**src/rtl/instr_mem_ctrl_pkg.sv**
```systemverilog
// Shared fetch-pipeline definitions: address width, NOP encoding, imem FSM states.
package pipeline;

  localparam int          XLEN      = 32;
  localparam logic [31:0] NOP_INSTR = 32'h0000_0013;

  typedef enum logic [2:0] {
    S_IDLE  = 3'd0,
    S_WAIT  = 3'd1,
    S_ISSUE = 3'd2,
    S_READ  = 3'd3,
    S_RESP  = 3'd4
  } imem_state_e;

  // Zero every byte lane whose select bit is clear.
  function automatic logic [31:0] sel_mask(input logic [31:0] d, input logic [3:0] s);
    logic [31:0] r;
    r = '0;
    for (int b = 0; b < 4; b++) r[8*b +: 8] = s[b] ? d[8*b +: 8] : 8'h00;
    return r;
  endfunction

endpackage

```
**src/rtl/instr_mem_ctrl_lat_counter.sv**
```systemverilog
// Loadable down-counter with a zero flag; stops at zero.
module lat_counter #(
  parameter int W = 4
) (
  input  logic         clk,
  input  logic         reset_n,
  input  logic         i_load,
  input  logic [W-1:0] i_val,
  input  logic         i_dec,
  output logic         o_zero
);

  logic [W-1:0] r_cnt;

  // Load has priority over decrement; decrement saturates at zero.
  always_ff @(posedge clk or negedge reset_n) begin
    if (!reset_n)                       r_cnt <= '0;
    else if (i_load)                    r_cnt <= i_val;
    else if (i_dec && (r_cnt != '0))    r_cnt <= r_cnt - 1'b1;
  end

  assign o_zero = (r_cnt == '0);

endmodule

```
**src/rtl/instr_mem_ctrl.sv**
```systemverilog
// Instruction-bus responder: serves fetch reads from a synchronous SRAM with
// configurable wait states and read latency, flags bad addresses, and drops
// the response for requests the fetch unit abandons.
module instr_mem_ctrl #(
  parameter int               XLEN        = pipeline::XLEN,
  parameter logic [XLEN-1:0]  BASE_ADDR   = '0,
  parameter int               DEPTH_WORDS = 1024,
  parameter int               WAIT_STATES = 0,
  parameter int               MEM_LAT     = 1,
  localparam int              AW          = $clog2(DEPTH_WORDS)
) (
  input  logic            clk,
  input  logic            reset_n,
  input  logic            re,
  input  logic [3:0]      sel,
  input  logic [XLEN-1:0] addr,
  output logic            ack,
  output logic [31:0]     instr,
  output logic            err,
  output logic            mem_en,
  output logic [AW-1:0]   mem_addr,
  input  logic [31:0]     mem_rdata
);
  import pipeline::*;

  localparam logic [XLEN-1:0] SPAN  = XLEN'(4 * DEPTH_WORDS);
  localparam logic [3:0]      WS_LD = (WAIT_STATES > 0) ? 4'(WAIT_STATES - 1) : 4'd0;
  localparam logic [3:0]      ML_LD = 4'(MEM_LAT - 1);

  imem_state_e     r_state;
  logic [XLEN-1:0] r_addr;
  logic [3:0]      r_sel;
  logic            r_live;   // cleared once re drops mid-transaction
  logic            r_err;
  logic [31:0]     r_data;   // response word for the current transaction
  logic [31:0]     r_hold;   // last word actually delivered

  logic [XLEN-1:0] w_off;
  logic            w_bad, w_ack, w_wait_zero, w_lat_zero;

  // Range check runs on the full-width offset, before truncation to AW.
  assign w_off = r_addr - BASE_ADDR;
  assign w_bad = (r_addr[1:0] != 2'b00) || (r_addr < BASE_ADDR) || (w_off >= SPAN);

  lat_counter #(.W(4)) u_wait_cnt (
    .clk(clk), .reset_n(reset_n),
    .i_load((r_state == S_IDLE) && re), .i_val(WS_LD),
    .i_dec(r_state == S_WAIT), .o_zero(w_wait_zero)
  );

  lat_counter #(.W(4)) u_lat_cnt (
    .clk(clk), .reset_n(reset_n),
    .i_load((r_state == S_ISSUE) && !w_bad), .i_val(ML_LD),
    .i_dec(r_state == S_READ), .o_zero(w_lat_zero)
  );

  // Transaction sequencing; the abandon flag tracks re through WAIT..READ.
  always_ff @(posedge clk or negedge reset_n) begin
    if (!reset_n) begin
      r_state <= S_IDLE;
      r_addr  <= '0;
      r_sel   <= '0;
      r_live  <= 1'b0;
      r_err   <= 1'b0;
      r_data  <= NOP_INSTR;
    end else begin
      case (r_state)
        S_IDLE: if (re) begin
          r_addr  <= addr;
          r_sel   <= sel;
          r_live  <= 1'b1;
          r_state <= (WAIT_STATES > 0) ? S_WAIT : S_ISSUE;
        end
        S_WAIT: begin
          r_live <= r_live & re;
          if (w_wait_zero) r_state <= S_ISSUE;
        end
        S_ISSUE: begin
          r_live <= r_live & re;
          r_err  <= w_bad;
          if (w_bad) begin
            r_data  <= NOP_INSTR;
            r_state <= S_RESP;
          end else begin
            r_state <= S_READ;
          end
        end
        S_READ: begin
          r_live <= r_live & re;
          if (w_lat_zero) begin
            r_data  <= sel_mask(mem_rdata, r_sel);
            r_state <= S_RESP;
          end
        end
        S_RESP:  r_state <= S_IDLE;
        default: r_state <= S_IDLE;
      endcase
    end
  end

  // Remember the delivered word so instr only changes alongside ack.
  always_ff @(posedge clk or negedge reset_n) begin
    if (!reset_n)   r_hold <= NOP_INSTR;
    else if (w_ack) r_hold <= r_data;
  end

  assign w_ack    = (r_state == S_RESP) && r_live && re;
  assign ack      = w_ack;
  assign err      = w_ack && r_err;
  assign instr    = w_ack ? r_data : r_hold;
  assign mem_en   = (r_state == S_ISSUE) && !w_bad;
  assign mem_addr = mem_en ? w_off[AW+1:2] : '0;

endmodule

```
**config.mk**
```make
export PLATFORM = asap7
export DESIGN_NAME = instr_mem_ctrl
export DESIGN_NICKNAME = d
export VERILOG_FILES = /design/src/rtl/instr_mem_ctrl_pkg.sv /design/src/rtl/instr_mem_ctrl_lat_counter.sv /design/src/rtl/instr_mem_ctrl.sv
export SDC_FILE = /design/constraint.sdc
export NUM_CORES = 1
export LEC_CHECK = 0
export BUFFER_PORTS_ARGS = -buffer_cell BUFx2_ASAP7_75t_R
export CORE_UTILIZATION = 58
export CORNER = BC
export CTS_BUF_LIST = BUFx8_ASAP7_75t_R
export DETAILED_ROUTE_END_ITERATION = 8
export HOLD_SLACK_MARGIN = 15.0
export PLACE_DENSITY = 0.84
export REMOVE_ABC_BUFFERS = 1
export SLEW_MARGIN = 25
export SYNTH_ARGS = -nofsm -noshare
export SYNTH_HDL_FRONTEND = slang
export SYNTH_SLANG_ARGS = --single-unit
```
**constraint.sdc**
```tcl
# times in ps, capacitances in fF
create_clock -name clk -period 230 [get_ports clk]
set_input_delay 11.5 -clock clk [delete_from_list [all_inputs] [get_ports clk]]
set_output_delay 11.5 -clock clk [all_outputs]
set_load 1 [all_outputs]
```
==> results of run 1 <==
-- per-stage QoR --
step / instance area, µm² / TNS (ps) / total power, µW / cells / setup slack (ps)
6_report: 118.8 / 0 / 3562 / 1051 / 0.1794
5_1_grt: 118.8 / -116.4 / 3646 / 1051 / -6.370
4_1_cts: 111.4 / -70.17 / 3359 / 964 / -5.562
3_5_place_dp: 93.85 / 0 / 2400 / 764 / 19.53
3_3_place_gp: 93.85 / 0 / 2375 / 764 / 23.74
2_1_floorplan: 80.92 / -13049 / 2071 / 545 / -104.0
-- kinds of logic after synthesis --
family	synth area share, %
simple gates	18.40
compound gates	21.90
flops	54.07
buf+inv	5.171
xor+xnor	0.4049
other cells	0.05521
-- flip-flops by register name, summed over array words and instances, names as in the netlist --
register / flops
r_state: 3
u_wait_cnt.r_cnt: 4
r_live: 1
r_sel: 4
u_lat_cnt.r_cnt: 4
r_err: 1
r_hold: 32
r_addr: 32
r_data: 32
-- cell usage in the layout, fill, tap and decap left out, types with 9 or more instances in the layout --
cell	instances
BUFx6f_ASAP7_75t_R	9
INVx1_ASAP7_75t_R	17
AOI21x1_ASAP7_75t_R	31
AND2x4_ASAP7_75t_R	10
BUFx8_ASAP7_75t_R	21
DFFASRHQNx1_ASAP7_75t_R	113
TIEHIx1_ASAP7_75t_R	113
OA21x2_ASAP7_75t_R	9
AO21x1_ASAP7_75t_R	40
AO21x2_ASAP7_75t_R	28
AOI211x1_ASAP7_75t_R	29
AND2x2_ASAP7_75t_R	26
NOR2x1_ASAP7_75t_R	50
BUFx3_ASAP7_75t_R	42
BUFx2_ASAP7_75t_R	335
AND5x1_ASAP7_75t_R	30
-- per-layer routing --
layer | vias up | global-route usage (%) | wire length, µm | part of all wire, %
M7 | - | 0 | 0 | 0
M6 | 0 | 0 | 0 | 0
M5 | 0 | 3.904 | 73 | 3.2
M4 | 76 | 4.721 | 286 | 12
M3 | 702 | 26.51 | 1285 | 56
M2 | 3906 | 27.25 | 648 | 28
M1 | 2525 | - | - | -
-- power by group through the flow --
stage | combinational [µW] | sequential, µW | clock (µW)
2_1_floorplan | 875 | 1200 | 0
3_3_place_gp | 1170 | 1210 | 0
3_5_place_dp | 1190 | 1210 | 0
4_1_cts | 1430 | 1200 | 735
5_1_grt | 1660 | 1210 | 772
6_report | 1610 | 1210 | 746
-- final timing paths --
kind                       slack [ps]         end  depth (start not counted)          start
max                               0.2   instr[13]                          7     r_state[1]
min                                17  r_data[26]                          5  mem_rdata[26]
max reg2reg                         3  r_addr[13]                          7     r_state[1]
min reg2reg                        37   r_hold[8]                          1      r_hold[8]
max in group asynchronous         148   r_data[1]                          5        reset_n
min in group asynchronous          22    r_sel[2]                          5        reset_n
-- critical path, cell delays in order, from the launching register on --
cell and delay [ps]:
DFFASRHQNx1_ASAP7_75t_R 46, INVx2_ASAP7_75t_R 11, OR4x2_ASAP7_75t_R 38, BUFx6f_ASAP7_75t_R 20, INVx6_ASAP7_75t_R 9, AND2x2_ASAP7_75t_R 18
AOI21x1_ASAP7_75t_R 9, BUFx2_ASAP7_75t_R 16
-- final cells by class --
class                   count  area share [%]
clock buffers              21           3.092
well taps                  84           2.061
repair inverters            2          0.1718
multi-input cells         300           27.93
flip-flops and latches    113           36.05
repair buffers            388           25.07
inverters                  19          0.8344
tie cells                 113           4.160
clock inverters            11          0.6380
-- what timing repair did --
action | 4_1_cts | 5_1_grt
setup buffers | 3 | 14
hold endpoints to repair | 99 | 58
hold buffers | 161 | 73
pin swaps | 7 | 11
cloned | 4 | 1
endpoints found under the setup margin | 44 | 44
resized for setup | 22 | 33
==> implementation parameters, run 1 <==
Parameter                              Value

Setup path
  Top fanout value on the critical path    8
  Setup CP Type    register to output pin
  Critical path arrival    218 ps
  Critical path launch point type    register
  Data required time at the worst endpoint    about 220 ps
  Setup crit end kind    output pin

Global route
  Remaining global-route overflow    0
  GRT Overall Usage    12.72%
  Largest net degree at the start of global routing    43
  Wire length of the first global-routing pass    3085 µm
  Via count of the first global-routing pass    roughly 6,200

Drt
  DRC violations left    0
  Final wirelength    roughly 2300 µm
  Detailed Route Iter0 Violations    between 100 and 150
  Antenna-violating nets left    0
  Average wire length per cell after detail routing    about 2.2 µm
  Vias after detailed routing    just over 7,000
  DRT Pass-1 Iters    4
  Post-DR vias/cell    6.859

Timing
  RSZ-0062 raised after global routing    true
  Setup Skew    between 4 and 5 ps
  Slew at the pin with the worst max-slew slack    ~93 ps
  Slew HR    70.90%
  Shortest clock period the worst path allows after layout    about 230 ps
  Final setup violation count    0
  Worst hold-check slack    16.79 ps
  Final number of hold-violating endpoints    0
  Max Transition Viols Final    0
  Share of the clock period used by the worst path    approximately 100%
  Max Clk Rate    4.351 GHz

Floorplan
  Number of cell rows    42
  Core area    131.7 µm²
  Die Footprint    187.3 µm²
  Initial standard-cell utilization of the core    roughly 60%
  Overall die height    between 10 and 15 µm
  Die X    ~14 µm
  I/O pin count    116

Power and ir drop
  Part of the total power dissipated in combinational logic    around 45%
  Net switching power of the design    1333 µW
  Sequential Power Share    roughly a third
  IR Drop Worst-Case VDD    roughly 0.013 V
  Clock share of power    21.0%
  Power per standard cell area    about 30,000 nW/µm²
  Internal power    roughly 2200 µW
  Sw Share    between 30% and 40%
  Standby leakage power    between 0.06 and 0.07 µW

Cells and area
  ANT cells    0
  # nets final    roughly 1,000
  Synth-to-layout area growth    49.98%
  Fill cells    386
  Multi-input logic area    about 33 µm²
  Layout cell share with drive strength beyond 1    a little over half
  Reg area    between 40 and 50 µm²
  Final Core Density    between 90% and 100%

Outcome
  Outcome    finished clean

Job
  Maximum Capacitance Violations    0

Clock tree
  Count of H-tree levels built during CTS    4
  Clock transition at the registers of the reported paths    ~11 ps
  TritonCTS buffer count    17
  Num Clock Sinks    approximately 110
  CTS root buffer    BUFx8_ASAP7_75t_R
  Clk buf depth    2
  TritonCTS clock tree    built
  Source-to-sink clock delay at the later pin of the worst-skew pair    between 40 and 50 ps

Synth
  Cell type with the highest aggregate area in the netlist    DFFASRHQNx1_ASAP7_75t_R
  Dominant cell by count in the synthesized netlist    DFFASRHQNx1_ASAP7_75t_R
  Top flip-flop cell by instance count after synthesis    DFFASRHQNx1_ASAP7_75t_R
  Sequential fraction of the synthesis area    54.07%
  Synth Instances    ~470
  Number of warnings issued by yosys    1
  #FFs+latches synth    113
  Post-synthesis instance area    ~79 µm²
  Synth top area cells    DFFASRHQNx1_ASAP7_75t_R, AOI211x1_ASAP7_75t_R, NOR2x1_ASAP7_75t_R, AOI21x1_ASAP7_75t_R, AO21x1_ASAP7_75t_R
  Average footprint of a synthesized cell    between 0.15 and 0.2 µm²
  Post-synth top cells    DFFASRHQNx1_ASAP7_75t_R, NOR2x1_ASAP7_75t_R, AO21x1_ASAP7_75t_R
  Top-area cell type share of the netlist area    between 50% and 60%
  Post-synth cell types    29
  Ys async rst share    100.0%

Placement
  Placer's final routability congestion estimate    between 0.5 and 0.6
  Number of I/O port buffers    115
  Sum of net half-perimeters after detailed placement    1105 µm

Worst hold path
  Tightest Hold Check Type    primary input to register
Power figures use the tool's default switching activity.
==> run 2: changes to the inputs <==
--- a/config.mk
+++ b/config.mk
@@ -6,12 +6,14 @@
 export NUM_CORES = 1
 export LEC_CHECK = 0
 export BUFFER_PORTS_ARGS = -buffer_cell BUFx2_ASAP7_75t_R
-export CORE_UTILIZATION = 58
+export CELL_PAD_IN_SITES_DETAIL_PLACEMENT = 0
+export CELL_PAD_IN_SITES_GLOBAL_PLACEMENT = 2
+export CORE_UTILIZATION = 40
 export CORNER = BC
 export CTS_BUF_LIST = BUFx8_ASAP7_75t_R
 export DETAILED_ROUTE_END_ITERATION = 8
 export HOLD_SLACK_MARGIN = 15.0
-export PLACE_DENSITY = 0.84
+export PLACE_DENSITY_LB_ADDON = 0.1
 export REMOVE_ABC_BUFFERS = 1
 export SLEW_MARGIN = 25
 export SYNTH_ARGS = -nofsm -noshare
==> implementation parameters, run 2 (same netlist as run 1, synthesis figures left out) <==
Parameter                              Value

Cells and area
  # nets final    1,027 (was 1,025)
  Post-layout instance area    120.2 µm² (was 118.8 µm²)
  Top Registers    r_addr (32), r_data (32), r_hold (32) (unchanged)
  Most frequent cells in the layout    BUFx2_ASAP7_75t_R, DFFASRHQNx1_ASAP7_75t_R, TIEHIx1_ASAP7_75t_R (unchanged)
  Fill cells    1,017 (was 386)
  Reg area    42.84 µm² (unchanged)
  Layout cell share with drive strength beyond 1    53.00% (was 52.84%)
  Most common cell after layout, fill and taps aside    BUFx2_ASAP7_75t_R (unchanged)
  ANT cells    0 (unchanged)
  Multi-input logic area    33.77 µm² (was 33.18 µm²)
  Synth-to-layout area growth    51.73% (was 49.98%)

Drt
  M2 wire length    731 µm (was 648 µm)
  Detailed Route Iter0 Violations    108 (was 124)
  DRT Pass-1 Iters    4 (unchanged)
  Antenna-violating nets left    0 (unchanged)
  Routed wire length on M3    988 µm (was 1285 µm)
  Final wirelength    1950 µm (was 2294 µm)
  Post-DR vias/cell    6.187 (was 6.859)
  DRC violations left    0 (unchanged)
  Routed length on M4    172 µm (was 286 µm)
  Vias after detailed routing    6,620 (was 7,209)
  Average wire length per cell after detail routing    1.822 µm (was 2.183 µm)

Floorplan
  Die X    16.07 µm (was 13.69 µm)
  Overall die height    16.07 µm (was 13.69 µm)
  Core area    193.3 µm² (was 131.7 µm²)
  Initial standard-cell utilization of the core    40.98% (was 60.18%)
  I/O pin count    116 (unchanged)
  Number of cell rows    51 (was 42)
  Die Footprint    258.3 µm² (was 187.3 µm²)

Setup path
  Critical path arrival    219 ps (was 218 ps)
  Critical path launch point type    register (unchanged)
  Data required time at the worst endpoint    219 ps (about the same)
  Setup crit end kind    output pin (unchanged)
  Top fanout value on the critical path    8 (unchanged)
  Setup CP Type    register to output pin (unchanged)

Clock tree
  Source-to-sink clock delay at the later pin of the worst-skew pair    47 ps (was 48 ps)
  Clock transition at the registers of the reported paths    11 ps (about the same)
  CTS root buffer    BUFx8_ASAP7_75t_R (unchanged)
  TritonCTS buffer count    17 (unchanged)
  Count of H-tree levels built during CTS    4 (unchanged)
  TritonCTS clock tree    built (unchanged)
  Clk buf depth    2 (unchanged)
  Num Clock Sinks    113 (unchanged)

Worst hold path
  Tightest Hold Check Type    primary input to register (unchanged)

Timing
  Setup Skew    3.854 ps (was 4.024 ps)
  Summed negative setup slack over all endpoints    -0.3287 ps (was 0 ps)
  Final WS setup    -0.3287 ps (was 0.1794 ps)
  Share of the clock period used by the worst path    100.1% (was 99.92%)
  Final setup violation count    1 (was 0)
  Max Clk Rate    4.342 GHz (was 4.351 GHz)
  Shortest clock period the worst path allows after layout    230.3 ps (was 229.8 ps)
  Slew at the pin with the worst max-slew slack    109.5 ps (was 93.11 ps)
  Final number of hold-violating endpoints    0 (unchanged)
  RSZ-0062 raised after global routing    true (unchanged)
  Slew HR    65.78% (was 70.90%)
  Max Transition Viols Final    0 (unchanged)

Placement
  Number of I/O port buffers    115 (unchanged)
  Placed cell area    94.65 µm² (was 93.85 µm²)
  Placer's final routability congestion estimate    0.5777 (was 0.5664)
  Sum of net half-perimeters after detailed placement    1192 µm (was 1105 µm)

Power and ir drop
  Standby leakage power    0.06227 µW (was 0.06087 µW)
  IR Drop Worst-Case VDD    0.007683 V (was 0.01340 V)
  Power per standard cell area    29,190 nW/µm² (was 29,980 nW/µm²)

Global route
  Largest net degree at the start of global routing    39 (was 43)
  Remaining global-route overflow    0 (unchanged)
  Wire length of the first global-routing pass    2983 µm (was 3085 µm)
  GRT Overall Usage    8.900% (was 12.72%)
  Via count of the first global-routing pass    6,044 (was 6,238)

Outcome
  Outcome    finished with violations (was finished clean)
  Violations in the final reports    setup timing

Job
  Maximum Capacitance Violations    0 (unchanged)
==> run 2: changes by cell type in the layout (fill, tap and decap cells not counted), moves of 2 or more <==
cell	before	now
AND2x2_ASAP7_75t_R	26	18
AND2x4_ASAP7_75t_R	10	18
BUFx12f_ASAP7_75t_R	1	3
BUFx2_ASAP7_75t_R	335	330
BUFx3_ASAP7_75t_R	42	48
BUFx8_ASAP7_75t_R	21	19
==> run 2: final cells by class <==
| cell class | instances | area share [%] |
|---|---|---|
| Sequential cell | 113 | 35.63 |
| Timing Repair inverter | 3 | 0.2790 |
| Clock buffer | 19 | 2.765 |
| Clock inverter | 12 | 0.6913 |
| Inverter | 19 | 0.8247 |
| Timing Repair Buffer | 389 | 25.13 |
| Tie cell | 113 | 4.112 |
| Tap cell | 102 | 2.474 |
| Multi-Input combinational cell | 300 | 28.09 |
==> run 2: worst paths after layout <==
path / cells past startpoint / start / end / slack [ps]
setup / recovery: 7 / r_state[0] / instr[7] / -0.3
hold / removal: 5 / mem_rdata[19] / r_data[19] / 16
setup reg to reg: 8 / r_state[0] / r_data[18] / 5
hold reg to reg: 1 / r_hold[7] / r_hold[7] / 38
max in group asynchronous: 5 / reset_n / r_hold[4] / 142
min in group asynchronous: 5 / reset_n / r_data[11] / 18
==> run 2: where the power goes <==
part / switching, µW / leakage, µW / total [µW] / internal, µW
clock: 311 / 0.00343 / 704 / 393
sequential: 169 / 0.0127 / 1190 / 1020
combinational: 786 / 0.0462 / 1620 / 830
total: 1270 / 0.0623 / 3510 / 2240
==> run 2: layer usage <==
| layer | vias up | part of all wire, % | global-route usage (%) |
|---|---|---|---|
| M1 | 2528 | - | - |
| M2 | 3637 | 37 | 19.84 |
| M3 | 392 | 51 | 18.28 |
| M4 | 63 | 8.8 | 3.117 |
| M5 | 0 | 3.0 | 2.282 |
| M6 | 0 | 0 | 0 |
| M7 | - | 0 | 0 |
==> run 2: timing repair <==
action | 4_1_cts | 5_1_grt
gates resized for setup | 21 | 50
setup buffers | 3 | 14
cloned | 4 | 1
hold endpoints to repair | 102 | 54
pin swaps | 3 | 12
hold buffers | 165 | 67
setup endpoints to repair | 42 | 42
==> run 2: critical path: stages, from the launching register on <==
cell	delay, ps
DFFASRHQNx1_ASAP7_75t_R	50
NAND2x2_ASAP7_75t_R	10
OR4x2_ASAP7_75t_R	33
BUFx12f_ASAP7_75t_R	19
INVx6_ASAP7_75t_R	12
AND2x2_ASAP7_75t_R	18
AOI21x1_ASAP7_75t_R	8
BUFx2_ASAP7_75t_R	16
==> run 2: metrics by stage <==
| step | worst slack (ps) | util [%] | hold WS [ps] | power (µW) | std cells |
|---|---|---|---|---|---|
| after global placement | 29.84 | 48.96 | 26.25 | 2413 | 785 |
| final | -0.3287 | 62.18 | 16.48 | 3508 | 1070 |
| after global routing | -7.859 | 62.18 | 15.00 | 3620 | 1070 |
| after floorplan | -104.0 | - | -14.29 | 2071 | 545 |
| after CTS | -1.023 | 58.04 | -8.766 | 3354 | 988 |
| after detailed placement | 29.04 | 48.96 | 26.43 | 2420 | 785 |
==> run 3: changes to the inputs <==
--- a/config.mk
+++ b/config.mk
@@ -8,7 +8,7 @@
 export BUFFER_PORTS_ARGS = -buffer_cell BUFx2_ASAP7_75t_R
 export CELL_PAD_IN_SITES_DETAIL_PLACEMENT = 0
 export CELL_PAD_IN_SITES_GLOBAL_PLACEMENT = 2
-export CORE_UTILIZATION = 40
+export CORE_UTILIZATION = 36
 export CORNER = BC
 export CTS_BUF_LIST = BUFx8_ASAP7_75t_R
 export DETAILED_ROUTE_END_ITERATION = 8
==> constraint.sdc (replaced) <==
# times in ps, capacitances in fF
create_clock -name clk -period 190 [get_ports clk]
set_input_delay 9.5 -clock clk [delete_from_list [all_inputs] [get_ports clk]]
set_output_delay 9.5 -clock clk [all_outputs]
set_load 1 [all_outputs]
==> implementation parameters, run 3 (same netlist as run 1, synthesis figures left out) <==
Parameter                              Value

Outcome
  Outcome    finished with violations (unchanged)
  Violations in the final reports    setup timing (unchanged)

Drt
  Antenna-violating nets left    0 (unchanged)
  Final wirelength    1969 µm (was 1950 µm)
  Average wire length per cell after detail routing    1.771 µm (was 1.822 µm)
  DRT Pass-1 Iters    2 (was 4)
  Post-DR vias/cell    6.046 (was 6.187)
  Detailed Route Iter0 Violations    104 (was 108)
  Vias after detailed routing    6,723 (was 6,620)
  DRC violations left    0 (unchanged)

Timing
  Shortest clock period the worst path allows after layout    ~230 ps
  Share of the clock period used by the worst path    120.4%
  RSZ-0062 raised after global routing    true (unchanged)
  Worst hold-check slack    17.59 ps (was 16.48 ps)
  Setup Skew    3.358 ps (was 3.854 ps)
  Summed negative setup slack over all endpoints    -1683 ps (was -0.3287 ps)
  Slew at the pin with the worst max-slew slack    113.8 ps (was 109.5 ps)
  Max Clk Rate    between 4 and 5 GHz
  Max Transition Viols Final    0 (unchanged)
  Final WS setup    -38.75 ps (was -0.3287 ps)
  Final number of hold-violating endpoints    0 (unchanged)
  Slew HR    64.43% (was 65.78%)
  Final setup violation count    79 (was 1)

Placement
  Number of I/O port buffers    115 (unchanged)
  Placer's final routability congestion estimate    0.5518 (was 0.5777)
  Cell count after placement    804 (was 785)
  Worst slack at placement    1.576 ps (was 29.04 ps)
  Sum of net half-perimeters after detailed placement    1241 µm (was 1192 µm)

Floorplan
  Initial standard-cell utilization of the core    36.73% (was 40.98%)
  I/O pin count    116 (unchanged)
  Die X    16.83 µm (was 16.07 µm)
  Number of cell rows    54 (was 51)
  Overall die height    16.83 µm (was 16.07 µm)
  Die Footprint    283.4 µm² (was 258.3 µm²)
  Core area    215.7 µm² (was 193.3 µm²)

Cells and area
  Most common cell after layout, fill and taps aside    BUFx2_ASAP7_75t_R (unchanged)
  Multi-input logic area    37.05 µm² (was 33.77 µm²)
  Top Registers    r_addr (32), r_data (32), r_hold (32) (unchanged)
  ANT cells    0 (unchanged)
  Non-filler cells, final    1,112 (was 1,070)
  # nets final    1,063 (was 1,027)
  Synth-to-layout area growth    61.43% (was 51.73%)
  Fill cells    1,099 (was 1,017)
  Most frequent cells in the layout    BUFx2_ASAP7_75t_R, DFFASRHQNx1_ASAP7_75t_R, TIEHIx1_ASAP7_75t_R (unchanged)
  Reg area    42.84 µm² (unchanged)
  Layout cell share with drive strength beyond 1    57.77% (was 53.00%)

Job
  Maximum Capacitance Violations    0 (unchanged)

Power and ir drop
  Overall power of the completed layout    4408 µW (was 3508 µW)
  IR Drop Worst-Case VDD    0.009328 V (was 0.007683 V)
  Power per standard cell area    34,460 nW/µm² (was 29,190 nW/µm²)
  Standby leakage power    0.06712 µW (was 0.06227 µW)

Global route
  Wire length of the first global-routing pass    2966 µm (was 2983 µm)
  Largest net degree at the start of global routing    43 (was 39)
  Remaining global-route overflow    0 (unchanged)
  Via count of the first global-routing pass    6,279 (was 6,044)
  GRT Overall Usage    8.012% (was 8.900%)

Clock tree
  Clk buf depth    2 (unchanged)
  TritonCTS buffer count    17 (unchanged)
  TritonCTS clock tree    built (unchanged)
  Clock transition at the registers of the reported paths    11 ps (about the same)
  CTS root buffer    BUFx8_ASAP7_75t_R (unchanged)
  Num Clock Sinks    113 (unchanged)
  Count of H-tree levels built during CTS    4 (unchanged)
  Source-to-sink clock delay at the later pin of the worst-skew pair    47 ps (about the same)

Worst hold path
  HP Start    re (was mem_rdata[19])
  Number of stages on the worst hold path    5 (unchanged)
  Worst Hold Endpoint    r_live (was r_data[19])
  Tightest Hold Check Type    primary input to register (unchanged)

Setup path
  CP Launch Point    r_state[0] (unchanged)
  Data required time at the worst endpoint    181 ps (was 219 ps)
  Depth of the most critical reg-to-reg path    10 (was 8)
  FF-to-FF End    r_data[6] (was r_data[18])
  R2R Setup Slk    -14 ps (was 5 ps)
  Critical path arrival    219 ps (about the same)
  Reg-to-reg startpoint    r_state[0] (unchanged)
  Critical path launch point type    register (unchanged)
  Setup CP Type    register to output pin (unchanged)
  Top fanout value on the critical path    19 (was 8)
  Setup crit end kind    output pin (unchanged)
run 3: through the flow:
| stage | instance area (µm²) | util, % |
|---|---|---|
| finish | 127.9 | 59.29 |
| global route | 127.9 | 59.29 |
| CTS | 115.5 | 53.52 |
| detailed placement | 96.32 | 44.65 |
| global placement | 96.32 | 44.65 |
| floorplan | 80.92 | - |
run 3: power breakdown:
group	switching (µW)	internal, µW	total [µW]
logic	1030	1080	2110
registers	212	1230	1450
clock network	373	475	848
run 3: worst max-delay path by stage:
stage	endpoint	slack [ps]	cells past startpoint
6_report	instr[18]	-39	7
5_1_grt	instr[14]	-44	7
4_1_cts	instr[11]	-35	7
3_5_place_dp	instr[3]	2	7
3_3_place_gp	instr[25]	2	5
2_1_floorplan	r_hold[10]	-144	5
run 3: final cells by class:
class,instances,share of cell area (%)
Tie cell,113,3.865
Tap cell,108,2.462
Inverter,19,0.7296
Timing Repair Buffer,428,27.23
Sequential cell,113,33.49
Clock buffer,19,2.599
Clock inverter,12,0.6498
Multi-Input combinational cell,300,28.97
run 3: per-layer routing:
metal | track usage [%] | share of wire [%] | wire length, µm | vias up
M6 | 0 | 0 | 0 | 0
M2 | 17.61 | 38 | 750 | 3730
M3 | 16.19 | 51 | 1000 | 319
M1 | - | - | - | 2600
M4 | 3.463 | 8.4 | 165 | 72
M5 | 1.966 | 2.6 | 52 | 2
M7 | 0 | 0 | 0 | -
run 3: worst max-delay path, stage by stage (launching register included):
cell	delay, ps
DFFASRHQNx1_ASAP7_75t_R	44
NAND2x1_ASAP7_75t_R	10
OR4x1_ASAP7_75t_R	35
INVx2_ASAP7_75t_R	11
BUFx6f_ASAP7_75t_R	16
AND2x2_ASAP7_75t_R	21
AOI21x1_ASAP7_75t_R	8
BUFx2_ASAP7_75t_R	18
run 3: what timing repair did:
action	in CTS	in global routing
setup buffers	15	33
pin swaps	7	42
gates cloned	1	6
hold endpoints to repair	185	49
setup endpoints to repair	45	95
hold buffers	173	51
gates resized for setup	29	69
